===== src/rtl/seg_scan_pkg.sv =====
// Shared types and constants for the seven-segment scan driver:
// scan state encoding, segment bit positions and the hex glyph table.
package seg_scan_pkg;

  typedef enum logic {
    ST_BLANK = 1'b0,
    ST_SHOW  = 1'b1
  } scan_state_t;

  localparam int SEG_A = 0;
  localparam int SEG_B = 1;
  localparam int SEG_C = 2;
  localparam int SEG_D = 3;
  localparam int SEG_E = 4;
  localparam int SEG_F = 5;
  localparam int SEG_G = 6;
  localparam int SEG_W = 7;

  // Glyphs as {g,f,e,d,c,b,a}; the first element is code F, the last is code 0.
  localparam logic [15:0][SEG_W-1:0] HEX_SEG = {
    7'h71, 7'h79, 7'h5E, 7'h39, 7'h7C, 7'h77, 7'h6F, 7'h7F,
    7'h07, 7'h7D, 7'h6D, 7'h66, 7'h4F, 7'h5B, 7'h06, 7'h3F
  };

endpackage


===== src/rtl/hex_seg7.sv =====
// Combinational hex code to seven-segment glyph lookup, active-high segments.
module hex_seg7
  import seg_scan_pkg::*;
(
  input  logic [3:0]       code,
  output logic [SEG_W-1:0] seg
);

  logic [SEG_W-1:0] pattern;

  // Output is assembled by named segment so the bus order stays explicit.
  always_comb begin
    pattern = HEX_SEG[code];
    seg     = {pattern[SEG_G], pattern[SEG_F], pattern[SEG_E], pattern[SEG_D],
               pattern[SEG_C], pattern[SEG_B], pattern[SEG_A]};
  end

endmodule


===== src/rtl/seg_scan_driver.sv =====
// Time-multiplexed common-anode display driver: blank gap between digits,
// frame-boundary double buffering and optional leading-zero suppression.
module seg_scan_driver
  import seg_scan_pkg::*;
#(
  parameter int DIGITS = 4,
  parameter int DWELL  = 50000,
  parameter int BLANK  = 16
) (
  input  logic                  clk,
  input  logic                  rst,
  input  logic [4*DIGITS-1:0]   value,
  input  logic [DIGITS-1:0]     dp_en,
  input  logic                  load,
  input  logic                  lz_en,
  output logic [SEG_W-1:0]      seg,
  output logic                  dp,
  output logic [DIGITS-1:0]     an,
  output logic                  frame
);

  localparam int MAXC = (DWELL > BLANK) ? DWELL : BLANK;
  localparam int CW   = (MAXC > 1) ? $clog2(MAXC) : 1;
  localparam int IW   = $clog2(DIGITS);

  localparam logic [CW-1:0] DWELL_END  = CW'(DWELL - 1);
  localparam logic [CW-1:0] BLANK_END  = CW'(BLANK - 1);
  localparam logic [IW-1:0] LAST_DIGIT = IW'(DIGITS - 1);

  scan_state_t             state, nstate;
  logic [CW-1:0]           cnt, ncnt;
  logic [IW-1:0]           idx, nidx;
  logic                    frameNext;

  logic [4*DIGITS-1:0]     pendVal, shadowVal, nshVal;
  logic [DIGITS-1:0]       pendDp, shadowDp, nshDp;
  logic                    pend, lzq, nlz;

  logic [3:0]              curCode;
  logic [SEG_W-1:0]        decSeg;
  logic                    curDp, suppress, allZero;

  always_comb begin
    nstate    = state;
    ncnt      = cnt + CW'(1);
    nidx      = idx;
    frameNext = 1'b0;
    case (state)
      ST_BLANK: begin
        if (cnt == BLANK_END) begin
          nstate = ST_SHOW;
          ncnt   = '0;
        end
      end
      ST_SHOW: begin
        if (cnt == DWELL_END) begin
          nstate    = ST_BLANK;
          ncnt      = '0;
          nidx      = (idx == LAST_DIGIT) ? '0 : idx + IW'(1);
          frameNext = (idx == LAST_DIGIT);
        end
      end
      default: begin
        nstate = ST_BLANK;
        ncnt   = '0;
      end
    endcase
  end

  // The frame cycle is the commit point; a load in that same cycle wins over
  // the pending buffer and goes straight to the shadow copy.
  always_comb begin
    nshVal = shadowVal;
    nshDp  = shadowDp;
    nlz    = lzq;
    if (frame) begin
      nlz = lz_en;
      if (load) begin
        nshVal = value;
        nshDp  = dp_en;
      end else if (pend) begin
        nshVal = pendVal;
        nshDp  = pendDp;
      end
    end
  end

  // Look ahead at the digit about to be lit so segments land with its anode.
  always_comb begin
    curCode  = nshVal[nidx*4 +: 4];
    curDp    = nshDp[nidx];
    suppress = 1'b0;
    allZero  = 1'b1;
    for (int i = DIGITS - 1; i >= 0; i--) begin
      allZero = allZero && (nshVal[4*i +: 4] == 4'd0);
      if (i == int'(nidx)) begin
        suppress = nlz && allZero && (i > 0);
      end
    end
  end

  hex_seg7 u_hex_seg7 (
    .code (curCode),
    .seg  (decSeg)
  );

  always_ff @(posedge clk or negedge rst) begin
    if (!rst) begin
      state     <= ST_BLANK;
      cnt       <= '0;
      idx       <= '0;
      frame     <= 1'b0;
      pendVal   <= '0;
      pendDp    <= '0;
      pend      <= 1'b0;
      shadowVal <= '0;
      shadowDp  <= '0;
      lzq       <= 1'b0;
      seg       <= '0;
      dp        <= 1'b0;
      an        <= '0;
    end else begin
      state     <= nstate;
      cnt       <= ncnt;
      idx       <= nidx;
      frame     <= frameNext;
      shadowVal <= nshVal;
      shadowDp  <= nshDp;
      lzq       <= nlz;
      if (load) begin
        pendVal <= value;
        pendDp  <= dp_en;
        pend    <= !frame;
      end else if (frame) begin
        pend <= 1'b0;
      end
      if (nstate == ST_SHOW) begin
        an  <= {{(DIGITS-1){1'b0}}, 1'b1} << nidx;
        seg <= suppress ? '0 : decSeg;
        dp  <= curDp;
      end else begin
        an  <= '0;
        seg <= '0;
        dp  <= 1'b0;
      end
    end
  end

endmodule

===== config.mk =====
export PLATFORM = asap7
export DESIGN_NAME = seg_scan_driver
export DESIGN_NICKNAME = d
export VERILOG_FILES = /design/src/rtl/seg_scan_pkg.sv /design/src/rtl/hex_seg7.sv /design/src/rtl/seg_scan_driver.sv
export SDC_FILE = /design/constraint.sdc
export NUM_CORES = 1
export LEC_CHECK = 0
export ABC_CLOCK_PERIOD_IN_PS = 651
export BUFFER_PORTS_ARGS = -buffer_cell BUFx2_ASAP7_75t_R
export CORE_MARGIN = 1.2
export CORE_UTILIZATION = 60
export CORNER = TC
export DETAILED_ROUTE_END_ITERATION = 10
export PLACE_DENSITY = 0.81
export SETUP_SLACK_MARGIN = 15.0
export SKIP_CTS_REPAIR_TIMING = 1
export SLEW_MARGIN = 20
export SYNTH_ARGS = -nofsm -noshare
export SYNTH_HDL_FRONTEND = slang
export SYNTH_HIERARCHICAL = 1
export SYNTH_MINIMUM_KEEP_SIZE = 0
export SYNTH_SLANG_ARGS = --single-unit
export TNS_END_PERCENT = 50

===== constraint.sdc =====
# times in ps, capacitances in fF
create_clock -name clk -period 651 [get_ports clk]
set_clock_uncertainty 20 [all_clocks]
set_input_delay 65.1 -clock clk [delete_from_list [all_inputs] [get_ports clk]]
set_output_delay 65.1 -clock clk [all_outputs]
set_load 0.5 [all_outputs]

# Yosys cells after proc, flatten, opt, wreduce, memory -nomap -nowiden
# Memories as Yosys holds them, arrays and structs flattened.
# Index checks and enable logic that the tools add are counted.
# classes
n_mux	31
bitwise	1
addsub	2
n_shift	2
n_lt_le_gt_ge	2
reduce_logical	11
eq_ne	6
# ops
cell	count
16-bit 2-to-1 mux	5
16-bit case mux with 2 select lines	1
7-bit 2-to-1 mux	3
16-bit by 1-bit adder with 16-bit output, second input constant	1
16-bit == test, second input constant	1
16-bit by 4-bit == test with 1-bit output, second input constant	1
4-bit 2-to-1 mux	4
16-bit by 5-bit variable part select with 4-bit output	1
1-bit 2-to-1 mux	13
4-bit logical NOT	3
2-bit 2-to-1 mux	3
1-bit logical AND	5
4-bit by 5-bit less-than comparator with 1-bit output, second input constant	1
2-bit == test, first input constant	2
1-bit by 2-bit << shifter with 4-bit output, first input constant	1
2-bit by 3-bit less-than comparator with 1-bit output, second input constant	1
2-bit by 1-bit adder with 2-bit output, second input constant	1
1-bit binary-select mux with 2-bit select	1
1-bit by 2-bit == test with 1-bit output, first input constant	1
2-bit == test, second input constant	1
2-bit logical NOT	1
1-bit case mux with 2 select lines	1
2-bit nonzero test	1
1-bit logical NOT	1
1-bit NOT	1
# word_totals
mem_bits_ro	112
word_cells	69
reg_bits	74
memories	1
# memory_table
memory	words	word_bits	rd	rd_ports_with_merged_regs	write_ports	line	source
(no name shown)	16	7	1	0	0	hex_seg7.sv:13	pattern = HEX_SEG[code];

# Depth between registers and ports, before layout
# Gate-level depths: netlist of the first run.
# logic_depth
depth_word	11
depth_mapped	14
ltp_nobuf	12

# By module
# The synthesis of the first run kept the hierarchy.
# modules_own_cells
module	area_per_inst_um2	n_inst	cells_per_inst
seg_scan_driver	55.404	1	353
hex_seg7	3.543	1	36

# Least setup slack after synthesis of the first run
# Ideal clock, no wire load.
# synth_path
path_type	flip-flop to flip-flop
start	reg cnt[0]
end	reg seg[0]
setup_time_ps	19.0
period_less_slack_ps	480.9
required_ps	612.0
setup_slack_ps	170.1
path_stages_with_launch	14
arrival_ps	441.8
cell_sequence	DFFASRHQNx1 > NOR3x1 > AND5x2 > NAND3x1 > XNOR2x2 > INVx2 > OA211x2 > AO21x1 > BUFx3 > XOR2x2 > OR3x1 > AND3x1 > AND2x2 > OA31x2
# synth_via
elab_cells_between_ends	20
# synth_lines
element	line	source
from (decl)	seg_scan_driver.sv:31	logic [CW-1:0] cnt, ncnt;
from (signal assigned)	seg_scan_driver.sv:124	cnt <= ncnt;
16-bit == test	seg_scan_driver.sv:56	if (cnt == DWELL_END) begin
2-bit 2-to-1 mux	seg_scan_driver.sv:56	
2-bit 2-to-1 mux	seg_scan_driver.sv:48	case (state)
named net nidx[1]	seg_scan_driver.sv:32	logic [IW-1:0] idx, nidx;
16-bit by 5-bit variable part select with 4-bit output	seg_scan_driver.sv:90	curCode = nshVal[nidx*4 +: 4];
named net curCode[0]	seg_scan_driver.sv:39	logic [3:0] curCode;
memory read 16 x 7 bit	n/a	
7-bit 2-to-1 mux (not written as such)	hex_seg7.sv:13	
named net decSeg[0]	seg_scan_driver.sv:40	logic [SEG_W-1:0] decSeg;
7-bit 2-to-1 mux	seg_scan_driver.sv:139	seg <= suppress ? '0 : decSeg;
7-bit 2-to-1 mux	seg_scan_driver.sv:137	if (nstate == ST_SHOW) begin
to (signal assigned)	seg_scan_driver.sv:139	
to (decl)	seg_scan_driver.sv:16	output logic [SEG_W-1:0] seg,
# The timed path passes the listed nets, and every way through them passes these cells. The select of a mux whose other input is x is not followed.
# A chain may end at the register's enable or synchronous reset.

# Worst setup path in the final report of the first run
# layout_path
start	reg cnt[0]
end	reg seg[1]
# The elaborated chain is that of the path after synthesis.

==> impl_metrics.csv, run 1 <==
group,metric,value,unit
outcome,status,"finished, final reports clean",
floorplanning,initial_core_util,0.617,
logic_synthesis,ys_seq_elements,74,
job,maxCapViolCount,0,
drt,drt.antenna.violating_nets,0,
cells_and_area,num-fill-cells,511,
clock_network,cts_root_buf,"BUFx2",
clock_network,cts_made_buffers,9,
sta,worst_pin_slew,145,ps
global_routing,grt_pass1_wl,1650,um
logic_synthesis,ys_async_sr_fraction,1.00,
pwr,pwr-share-seq,0.528,
logic_synthesis,ys.flop_type,"DFFASRHQNx1",
drt,wl_m2,352,um
clock_network,cts.clk_slew.worst_paths,36,ps
floorplanning,die_area,152,um2
floorplanning,fp.dieW,12.3,um
setup_path,criticalPathCategory,"reg2reg",
cells_and_area,design_area,67.4,um2
pwr,intPower,0.127,mW
place,gp_congestion,0.581,
pwr,leakage,50.4,nW
global_routing,overflow,0,
setup_path,rr_endpoint,"seg[1]",
setup_path,critPathLaunch,"cnt[0]",
floorplanning,io_pins,37,
setup_path,reg2reg_from,"cnt[0]",
logic_synthesis,synth_seq_area_share,0.476,
sta,hold_ws,6.67,ps
setup_path,critPathCaptureType,"flip-flop",
pwr,power.switching,0.0615,mW
cells_and_area,layout.nets,529,
cells_and_area,mostFrequentLayoutCells,"74 x DFFASRHQNx1, 74 x TIEHIx1, 67 x BUFx2, 36 x AO21x1, 35 x INVx1",
min_path,worstHoldPathType,"in2async",
global_routing,grtUsageTotal,0.0829,
drt,drc,0,
place,place_hpwl,719,um
drt,post_drt_wl_per_cell,1.74,um
sta,fin_setup_tns,0,ps
sta,rsz0062_at_grt,"false",
setup_path,worstPathRequired,692,ps
pwr,ir_drop,1020,uV
sta,relSlewSlack,0.546,
drt,wirelength,1010,um
logic_synthesis,ys_warn_count,33,
sta,period_minus_slack,568,ps
sta,hold_viol,0,
global_routing,grt_max_degree,46,
drt,post_drt_via_cell_ratio,6.90,
logic_synthesis,avgSynthCellArea,0.152,um2
floorplanning,fp.dieH,12.3,um
place,io_buffers,36,
setup_path,cp.arrival,609,ps
sta,min_period_over_period,0.872,
cells_and_area,area_delta_synth_final,14.3,%
drt,dr.pass1.iters,4,
cells_and_area,antennaDiodeCount,0,
sta,setup_violations,0,
drt,via_count,4011,
pwr,power,0.188,mW
clock_network,clk_latency,66,ps
pwr,p_sw_frac,0.326,
logic_synthesis,ys_types,35,
logic_synthesis,synthesis.area,58.9,um2
pwr,p_clk_frac,0.363,
setup_path,start_kind,"flip-flop",
drt,drtIter0Drc,141,
clock_network,tritoncts,"built",
setup_path,crit_fanout,13,
place,dpl_cell_area,64.6,um2
setup_path,crit_end,"seg[1]",
sta,slew_violations,0,
logic_synthesis,netlist_instances,389,
drt,wl_m4,100,um
cells_and_area,layout-drive-gt1-share,0.291,
pwr,powerDensity,2790,nW/um2
clock_network,cts_sinks,74,
drt,m3_length,524,um
clock_network,htreeDepth,3,
floorplanning,core,95.5,um2
global_routing,grt_pass1_vias,3535,
setup_path,rrSetupSlack,83,ps
clock_network,clk_path_buf_depth,2,
sta,fmax,1760,MHz
setup_path,r2r_cells,12,
cells_and_area,utilization,0.705,
floorplanning,num_rows,36,
pwr,p_comb_frac,0.109,
[flip-flops by register name (all words and copies together) (netlist names), 2 cells and up]
register	cells
seg	7
pendVal	16
an	4
cnt	16
shadowDp	4
pendDp	4
idx	2
shadowVal	16
[cell usage after synthesis, types with 7 or more instances]
| master | count | share of area |
|---|---|---|
| AND2x2 | 16 | 0.024 |
| AND3x1 | 19 | 0.028 |
| AO21x1 | 36 | 0.053 |
| AO22x1 | 16 | 0.036 |
| AOI21x1 | 9 | 0.018 |
| AOI22x1 | 7 | 0.017 |
| BUFx2 | 17 | 0.021 |
| BUFx3 | 8 | 0.012 |
| DFFASRHQNx1 | 74 | 0.48 |
| INVx1 | 35 | 0.026 |
| NAND2x1 | 20 | 0.030 |
| NOR2x1 | 20 | 0.030 |
| OA211x2 | 16 | 0.032 |
| OA21x2 | 8 | 0.014 |
| OA31x2 | 7 | 0.026 |
| OAI21x1 | 7 | 0.014 |
| OR3x1 | 20 | 0.030 |
| OR4x1 | 8 | 0.014 |
| XOR2x2 | 9 | 0.024 |
[power by group through the flow]
| stage | clock, mW | combinational [mW] | sequential [mW] |
|---|---|---|---|
| 4_1_cts | 0.0689 | 0.0182 | 0.0994 |
| 6_report | 0.0683 | 0.0206 | 0.0995 |
| 2_1_floorplan | 0 | 0.0119 | 0.102 |
| 3_5_place_dp | 0 | 0.0182 | 0.103 |
| 5_1_grt | 0.0733 | 0.0220 | 0.0996 |
| 3_3_place_gp | 0 | 0.0179 | 0.103 |
[stage by stage]
stage          setup WS [ps]  cells
2_1_floorplan            170    462
3_3_place_gp            98.1    544
4_1_cts                 87.9    559
6_report                83.4    581
5_1_grt                 66.2    581
3_5_place_dp            92.5    544
[per-layer routing]
layer  vias up  share of wire  global-route usage
M7           -              0                   0
M6           0              0                   0
M5           0          0.031              0.0270
M4          36          0.099              0.0185
M3         264           0.52               0.169
M2        2205           0.35               0.191
M1        1506              -                   -
[logic make-up (layout without fill, tap and decap cells)]
logic type | count (synthesis) | after routing | share of synthesized area
compound gates | 112 | 112 | 0.224
other cells | 1 | 74 | 0.000742
xor+xnor | 11 | 11 | 0.0299
simple gates | 120 | 120 | 0.190
flops | 74 | 74 | 0.476
fa+ha+maj | 1 | 1 | 0.00223
buf+inv | 70 | 117 | 0.0772
[critical path: stages (launching register included)]
cell         delay [ps]
DFFASRHQNx1          81
NOR3x1               36
AND5x2               46
NAND3x1              55
XNOR2x2              58
INVx2                19
OA211x2              29
AO21x1               49
INVx1                41
OR4x1                43
OA211x2              37
AND2x2               21
OA31x2               26
[layout make-up]
cell class	instances	area, um2	area share
Timing Repair Buffer	63	4.72	0.0701
Clock inverter	5	0.365	0.00541
Multi-Input combinational cell	244	26.3	0.390
Tie cell	74	3.24	0.0480
Inverter	39	1.76	0.0262
Clock buffer	10	0.831	0.0123
Sequential cell	74	28.1	0.416
Tap cell	72	2.10	0.0312
[worst min-delay path by stage]
stage                     startpoint           to  slack [ps]
after floorplan                  rst        an[0]          24
after global placement    pendVal[9]   pendVal[9]          36
after detailed placement  pendVal[9]   pendVal[9]          37
after CTS                  value[11]  pendVal[11]          -9
after global routing        value[3]   pendVal[3]           4
final                            rst       seg[2]           7
Note: power is estimated with default switching activity, not from simulation.
==> run 2, diff against run 1 <==
--- a/config.mk
+++ b/config.mk
@@ -17,7 +17,5 @@
 export SLEW_MARGIN = 20
 export SYNTH_ARGS = -nofsm -noshare
 export SYNTH_HDL_FRONTEND = slang
-export SYNTH_HIERARCHICAL = 1
-export SYNTH_MINIMUM_KEEP_SIZE = 0
 export SYNTH_SLANG_ARGS = --single-unit
 export TNS_END_PERCENT = 50
==> run 2 against run 1 <==
Net effect:
- via count down 13%
- global-route usage shrank 0.69 points
- fmax is 9.4% higher
- synthesized cell count shrank 11%
- count of clock-buffer cells in the layout grew 4
- highest routed layer unchanged
- worst hold slack got worse by 1.5 ps
==> impl_metrics.csv, run 2 <==
group,metric,value,unit
outcome,status,"finished, final reports clean",
floorplanning,io_pins,37,
clock_network,cts.clk_slew.worst_paths,38,ps
sta,period_minus_slack,519,ps
setup_path,critPathCaptureType,"flip-flop",
logic_synthesis,ys_warn_count,1,
logic_synthesis,ys_seq_elements,74,
setup_path,start_kind,"flip-flop",
logic_synthesis,avgSynthCellArea,0.154,um2
cells_and_area,antennaDiodeCount,0,
sta,rsz0062_at_grt,"false",
sta,hold_ws,5.19,ps
job,maxCapViolCount,0,
cells_and_area,layout-drive-gt1-share,0.279,
pwr,powerDensity,3720,nW/um2
drt,wirelength,862,um
drt,drtIter0Drc,151,
min_path,min_from,"load",
sta,relSlewSlack,0.198,
global_routing,grt_pass1_wl,1410,um
sta,min_period_over_period,0.797,
floorplanning,initial_core_util,0.620,
setup_path,worstPathRequired,677,ps
global_routing,overflow,0,
drt,m3_length,435,um
setup_path,critPathMaxStageDelay,83,ps
logic_synthesis,yosys-top-cells-area,"DFFASRHQNx1 52%, AO21x1 6.9%, OAI21x1 4.4%",
logic_synthesis,synth_seq_area_share,0.525,
clock_network,clk_path_buf_depth,2,
global_routing,grt_max_degree,75,
floorplanning,fp.dieW,11.8,um
setup_path,cp.arrival,544,ps
cells_and_area,area_delta_synth_final,18.7,%
floorplanning,die_area,140,um2
logic_synthesis,synth_common_cells,"74 x DFFASRHQNx1, 42 x AO21x1, 32 x INVx1",
sta,hold_viol,0,
cells_and_area,design_area,63.4,um2
cells_and_area,mostFrequentLayoutCells,"74 x DFFASRHQNx1, 74 x TIEHIx1, 66 x BUFx2, 42 x AO21x1, 32 x INVx1",
logic_synthesis,synthesis.area,53.5,um2
sta,worst_pin_slew,257,ps
clock_network,htreeDepth,3,
cells_and_area,num-fill-cells,429,
place,io_buffers,36,
clock_network,cts_sinks,74,
logic_synthesis,yosysTopAreaCellShare,0.525,
drt,drc,0,
sta,setup_slack,132,ps
global_routing,grt_pass1_vias,3104,
pwr,ir_drop,1210,uV
floorplanning,num_rows,34,
cells_and_area,utilization,0.735,
place,place_hpwl,622,um
cells_and_area,reg_top3,"cnt x16, pendVal x16, shadowVal x16",
cells_and_area,regArea,28.1,um2
sta,fmax,1930,MHz
drt,post_drt_wl_per_cell,1.57,um
cells_and_area,multiInputGateArea,22.3,um2
drt,wl_m2,321,um
logic_synthesis,ys_types,33,
clock_network,tritoncts,"built",
drt,via_count,3505,
place,place_ws,144,ps
global_routing,grtUsageTotal,0.0761,
clock_network,clk_latency,65,ps
clock_network,cts_root_buf,"BUFx2",
logic_synthesis,ys_async_sr_fraction,1.00,
setup_path,critPathLaunch,"cnt[0]",
logic_synthesis,netlist_instances,348,
clock_network,cts_made_buffers,9,
floorplanning,fp.dieH,11.8,um
drt,dr.max_layer_used,"M5",
setup_path,critPathSlowestCell,"DFFASRHQNx1",
sta,fin_setup_tns,0,ps
sta,slew_violations,0,
setup_path,crit_fanout,12,
pwr,leakage,42.3,nW
setup_path,critPathTopFamily,"simple AND/OR/NAND/NOR gates",
logic_synthesis,ys.flop_type,"DFFASRHQNx1",
logic_synthesis,yosys.cell_count.top_type,"DFFASRHQNx1",
min_path,worstHoldPathType,"in2reg",
setup_path,path_buf_inv,1,
drt,post_drt_via_cell_ratio,6.40,
setup_path,criticalPathCategory,"reg2reg",
drt,wl_m4,79,um
cells_and_area,layout.nets,499,
floorplanning,core,86.3,um2
setup_path,path_cells,"NOR3x1 > AND4x1 > AND3x1 > OR2x6 > INVx3 > OA211x2 > AOI211x1 > AND2x2 > OR3x1 > AND4x2",
logic_synthesis,yosysTopAreaCell,"DFFASRHQNx1",
drt,dr.pass1.iters,3,
sta,setup_violations,0,
place,dpl_cell_area,60.1,um2
setup_path,reg2reg_from,"cnt[0]",
place,gp_congestion,0.570,
drt,drt.antenna.violating_nets,0,
run 2: cell types whose count changed after synthesis, sizes merged, moves of 6 or more:
cell and change:
BUF -13, AO21 +6, OAI21 +13, NAND2 +6
OA31 -7, OR4 -6, AND3 -7, AOI22 -6
AO22 -16
run 2: tightest hold or removal path, cell delays in order:
cell and delay (ps):
BUFx2 17, INVx2 16, AOI21x1 12
run 2: area by class of cell:
cell class                      count  area share
Clock inverter                      2     0.00253
Tie cell                           74      0.0510
Inverter                           34      0.0241
Multi-Input combinational cell    221       0.352
Sequential cell                    74       0.442
Timing Repair Buffer               61      0.0710
Tap cell                           68      0.0313
Clock buffer                       14      0.0255
run 2: metrics by stage:
step           power (mW)  instances
6_report            0.236        548
3_5_place_dp        0.147        511
2_1_floorplan       0.138        421
3_3_place_gp        0.146        511
4_1_cts             0.235        527
5_1_grt             0.243        548
run 2: worst paths after layout:
check / depth (start not counted) / slack [ps] / to
max: 10 / 132 / seg[0]
min: 3 / 5 / pend
max in group asynchronous: 2 / 519 / pendVal[14]
min in group asynchronous: 2 / 17 / seg[2]
max reg2reg: 10 / 132 / seg[0]
min reg2reg: 1 / 34 / pendVal[1]
run 2: logic make-up after synthesis:
kind of cell,count (synthesis),synth area share
and+or+nand+nor,113,0.192
other,1,0.000818
AOI/OAI and AO/OA,98,0.196
xor gates and xnor gates,10,0.0300
DFF,74,0.525
buffers and inverters,52,0.0565
run 2: power by group:
part | switching (mW) | total, mW | internal (mW)
Clock | 0.0455 | 0.0901 | 0.0446
Sequential | 0.00321 | 0.110 | 0.107
Combinational | 0.0198 | 0.0355 | 0.0157
Total | 0.0685 | 0.236 | 0.167
run 2: layer usage:
layer,vias to the layer above,GRT usage
M7,-,0
M6,0,0
M5,0,0.0260
M4,27,0.0208
M3,191,0.148
M2,1935,0.179
M1,1352,-
==> run 3, diff against run 2 <==
--- a/config.mk
+++ b/config.mk
@@ -5,13 +5,13 @@
 export SDC_FILE = /design/constraint.sdc
 export NUM_CORES = 1
 export LEC_CHECK = 0
-export ABC_CLOCK_PERIOD_IN_PS = 651
+export ABC_CLOCK_PERIOD_IN_PS = 420
 export BUFFER_PORTS_ARGS = -buffer_cell BUFx2_ASAP7_75t_R
 export CORE_MARGIN = 1.2
-export CORE_UTILIZATION = 60
+export CORE_UTILIZATION = 54
 export CORNER = TC
 export DETAILED_ROUTE_END_ITERATION = 10
-export PLACE_DENSITY = 0.81
+export PLACE_DENSITY = 0.77
 export SETUP_SLACK_MARGIN = 15.0
 export SKIP_CTS_REPAIR_TIMING = 1
 export SLEW_MARGIN = 20
==> constraint.sdc (replaced) <==
# times in ps, capacitances in fF
create_clock -name clk -period 420 [get_ports clk]
set_clock_uncertainty 20 [all_clocks]
set_input_delay 42 -clock clk [delete_from_list [all_inputs] [get_ports clk]]
set_output_delay 42 -clock clk [all_outputs]
set_load 0.5 [all_outputs]
==> run 3 against run 2 <==
Net effect:
- global-route usage down 0.19 points
- flip-flop and latch count is the same
- register-to-register slack worse by 120 ps
- critical path depth unchanged
- non-clock buffer count rose by 73
- fmax grew 27%
- utilization decreased by 1.3 points
- via count grew 11%
- setup slack got worse by 120 ps
- sequential share of layout area is 3.8 points lower
- first-iteration DRC count fell by 14%
- largest power group unchanged
==> impl_metrics.csv, run 3 (synthesized netlist as in run 2, its figures left out) <==
group,metric,value,unit
cells_and_area,antennaDiodeCount,0,
global_routing,grt_pass1_vias,3403,
floorplanning,io_pins,37,
drt,via_count,3897,
place,place_hpwl,662,um
floorplanning,initial_core_util,0.556,
min_path,worstHoldPathType,"in2reg",
clock_network,tritoncts,"built",
global_routing,m3_usage,0.154,
setup_path,cp.arrival,434,ps
floorplanning,fp.dieW,12.3,um
drt,dr.pass1.iters,4,
drt,drtIter0Drc,130,
place,dpl_cell_area,62.4,um2
setup_path,critPathSlowestCell,"DFFASRHQNx1",
sta,setup_violations,0,
place,io_buffers,36,
clock_network,clk_latency,65,ps
clock_network,cts_sinks,74,
cells_and_area,area_delta_synth_final,29.8,%
drt,drc,0,
setup_path,cpMostUsedCell,"AND4x1",
floorplanning,num_rows,36,
cells_and_area,reg_top3,"cnt x16, pendVal x16, shadowVal x16",
setup_path,rrSetupSlack,13,ps
pwr,leakage,52.5,nW
sta,relSlewSlack,0.592,
sta,hold_viol,0,
global_routing,grt_max_degree,44,
drt,post_drt_via_cell_ratio,6.24,
clock_network,cts.clk_slew.worst_paths,39,ps
cells_and_area,multiInputGateArea,22.4,um2
drt,wirelength,958,um
clock_network,cts_root_buf,"BUFx2",
sta,setup_slack,12.9,ps
clock_network,htreeDepth,3,
floorplanning,core,96.1,um2
global_routing,grt_pass1_wl,1500,um
setup_path,criticalPathCategory,"reg2reg",
setup_path,worstPathRequired,447,ps
sta,worst_pin_slew,131,ps
cells_and_area,regArea,28.1,um2
pwr,powerDensity,4980,nW/um2
sta,fmax,2460,MHz
setup_path,path_cells,"AND4x1 > AND4x1 > AND3x1 > OR2x6 > INVx6 > OA211x2 > AOI211x1 > BUFx3 > OR3x1 > AND4x2",
pwr,power,0.346,mW
clock_network,cts_made_buffers,9,
sta,rsz0062_at_grt,"true",
sta,min_period_over_period,0.969,
floorplanning,die_area,152,um2
cells_and_area,num-fill-cells,490,
place,gp_congestion,0.566,
job,maxCapViolCount,0,
global_routing,grt.m4_usage,0.0166,
sta,period_minus_slack,407,ps
drt,post_drt_wl_per_cell,1.53,um
cells_and_area,layout.nets,572,
setup_path,critPathMaxStageDelay,73,ps
global_routing,grtUsageTotal,0.0742,
sta,hold_ws,3.52,ps
place,place_ws,7.60,ps
global_routing,busiest_layer,"M2",
clock_network,clk_path_buf_depth,2,
outcome,status,"finished, final reports clean",
cells_and_area,design_area,69.4,um2
drt,drt.antenna.violating_nets,0,
cells_and_area,mostFrequentLayoutCell,"BUFx2",
setup_path,start_kind,"flip-flop",
setup_path,crit_fanout,8,
global_routing,grt_use_m2,0.170,
pwr,ir_drop,1720,uV
cells_and_area,mostFrequentLayoutCells,"103 x BUFx2, 74 x DFFASRHQNx1, 74 x TIEHIx1, 40 x AO21x1, 36 x BUFx3",
cells_and_area,layout-drive-gt1-share,0.382,
setup_path,critPathCaptureType,"flip-flop",
floorplanning,fp.dieH,12.3,um
global_routing,overflow,0,
sta,slew_violations,0,
cells_and_area,utilization,0.722,
==> run 3: changes by cell type in the layout (fill, tap and decap cells not counted), sizes merged <==
cell	before	now
BUF	75	146
INV	36	38
==> run 3: worst paths after layout <==
kind	startpoint	end	cells past startpoint
worst max-delay path	cnt[4]	seg[0]	10
worst min-delay path	load	pend	4
worst max register to register	cnt[4]	seg[0]	10
worst min register to register	shadowDp[1]	shadowDp[1]	1
max in group asynchronous	rst	an[0]	5
min in group asynchronous	rst	frame	5
==> run 3: area by class of cell <==
type	count	area share
Tie cell	74	0.0467
Clock inverter	4	0.00441
Clock buffer	12	0.0145
Sequential cell	74	0.404
Tap cell	72	0.0303
Inverter	34	0.0227
Multi-Input combinational cell	221	0.323
Timing Repair Buffer	134	0.154
==> run 3: report_power, final <==
part	internal, mW	switching, mW
Clock	0.0400	0.0722
Sequential	0.166	0.00498
Combinational	0.0301	0.0325
==> run 3: worst max-delay path, delay by kind of cell (launching register included) <==
kind / cells / cell delay (ps)
buffers and inverters: 2 / 39
AOI/OAI and AO/OA: 2 / 67
and+or+nand+nor: 6 / 190
DFF: 1 / 72
==> run 3: metrics by stage <==
| stage | instances | TNS (ps) |
|---|---|---|
| 6_report | 625 | 0 |
| 3_5_place_dp | 537 | 0 |
| 2_1_floorplan | 421 | -53.6 |
| 3_3_place_gp | 537 | 0 |
| 5_1_grt | 625 | 0 |
| 4_1_cts | 553 | -1.44 |
==> run 3: metal layers <==
| layer | vias up | wire length [um] |
|---|---|---|
| M1 | 1498 | - |
| M2 | 2165 | 355 |
| M3 | 206 | 488 |
| M4 | 28 | 86 |
| M5 | 0 | 27 |
| M6 | 0 | 0 |
| M7 | - | 0 |
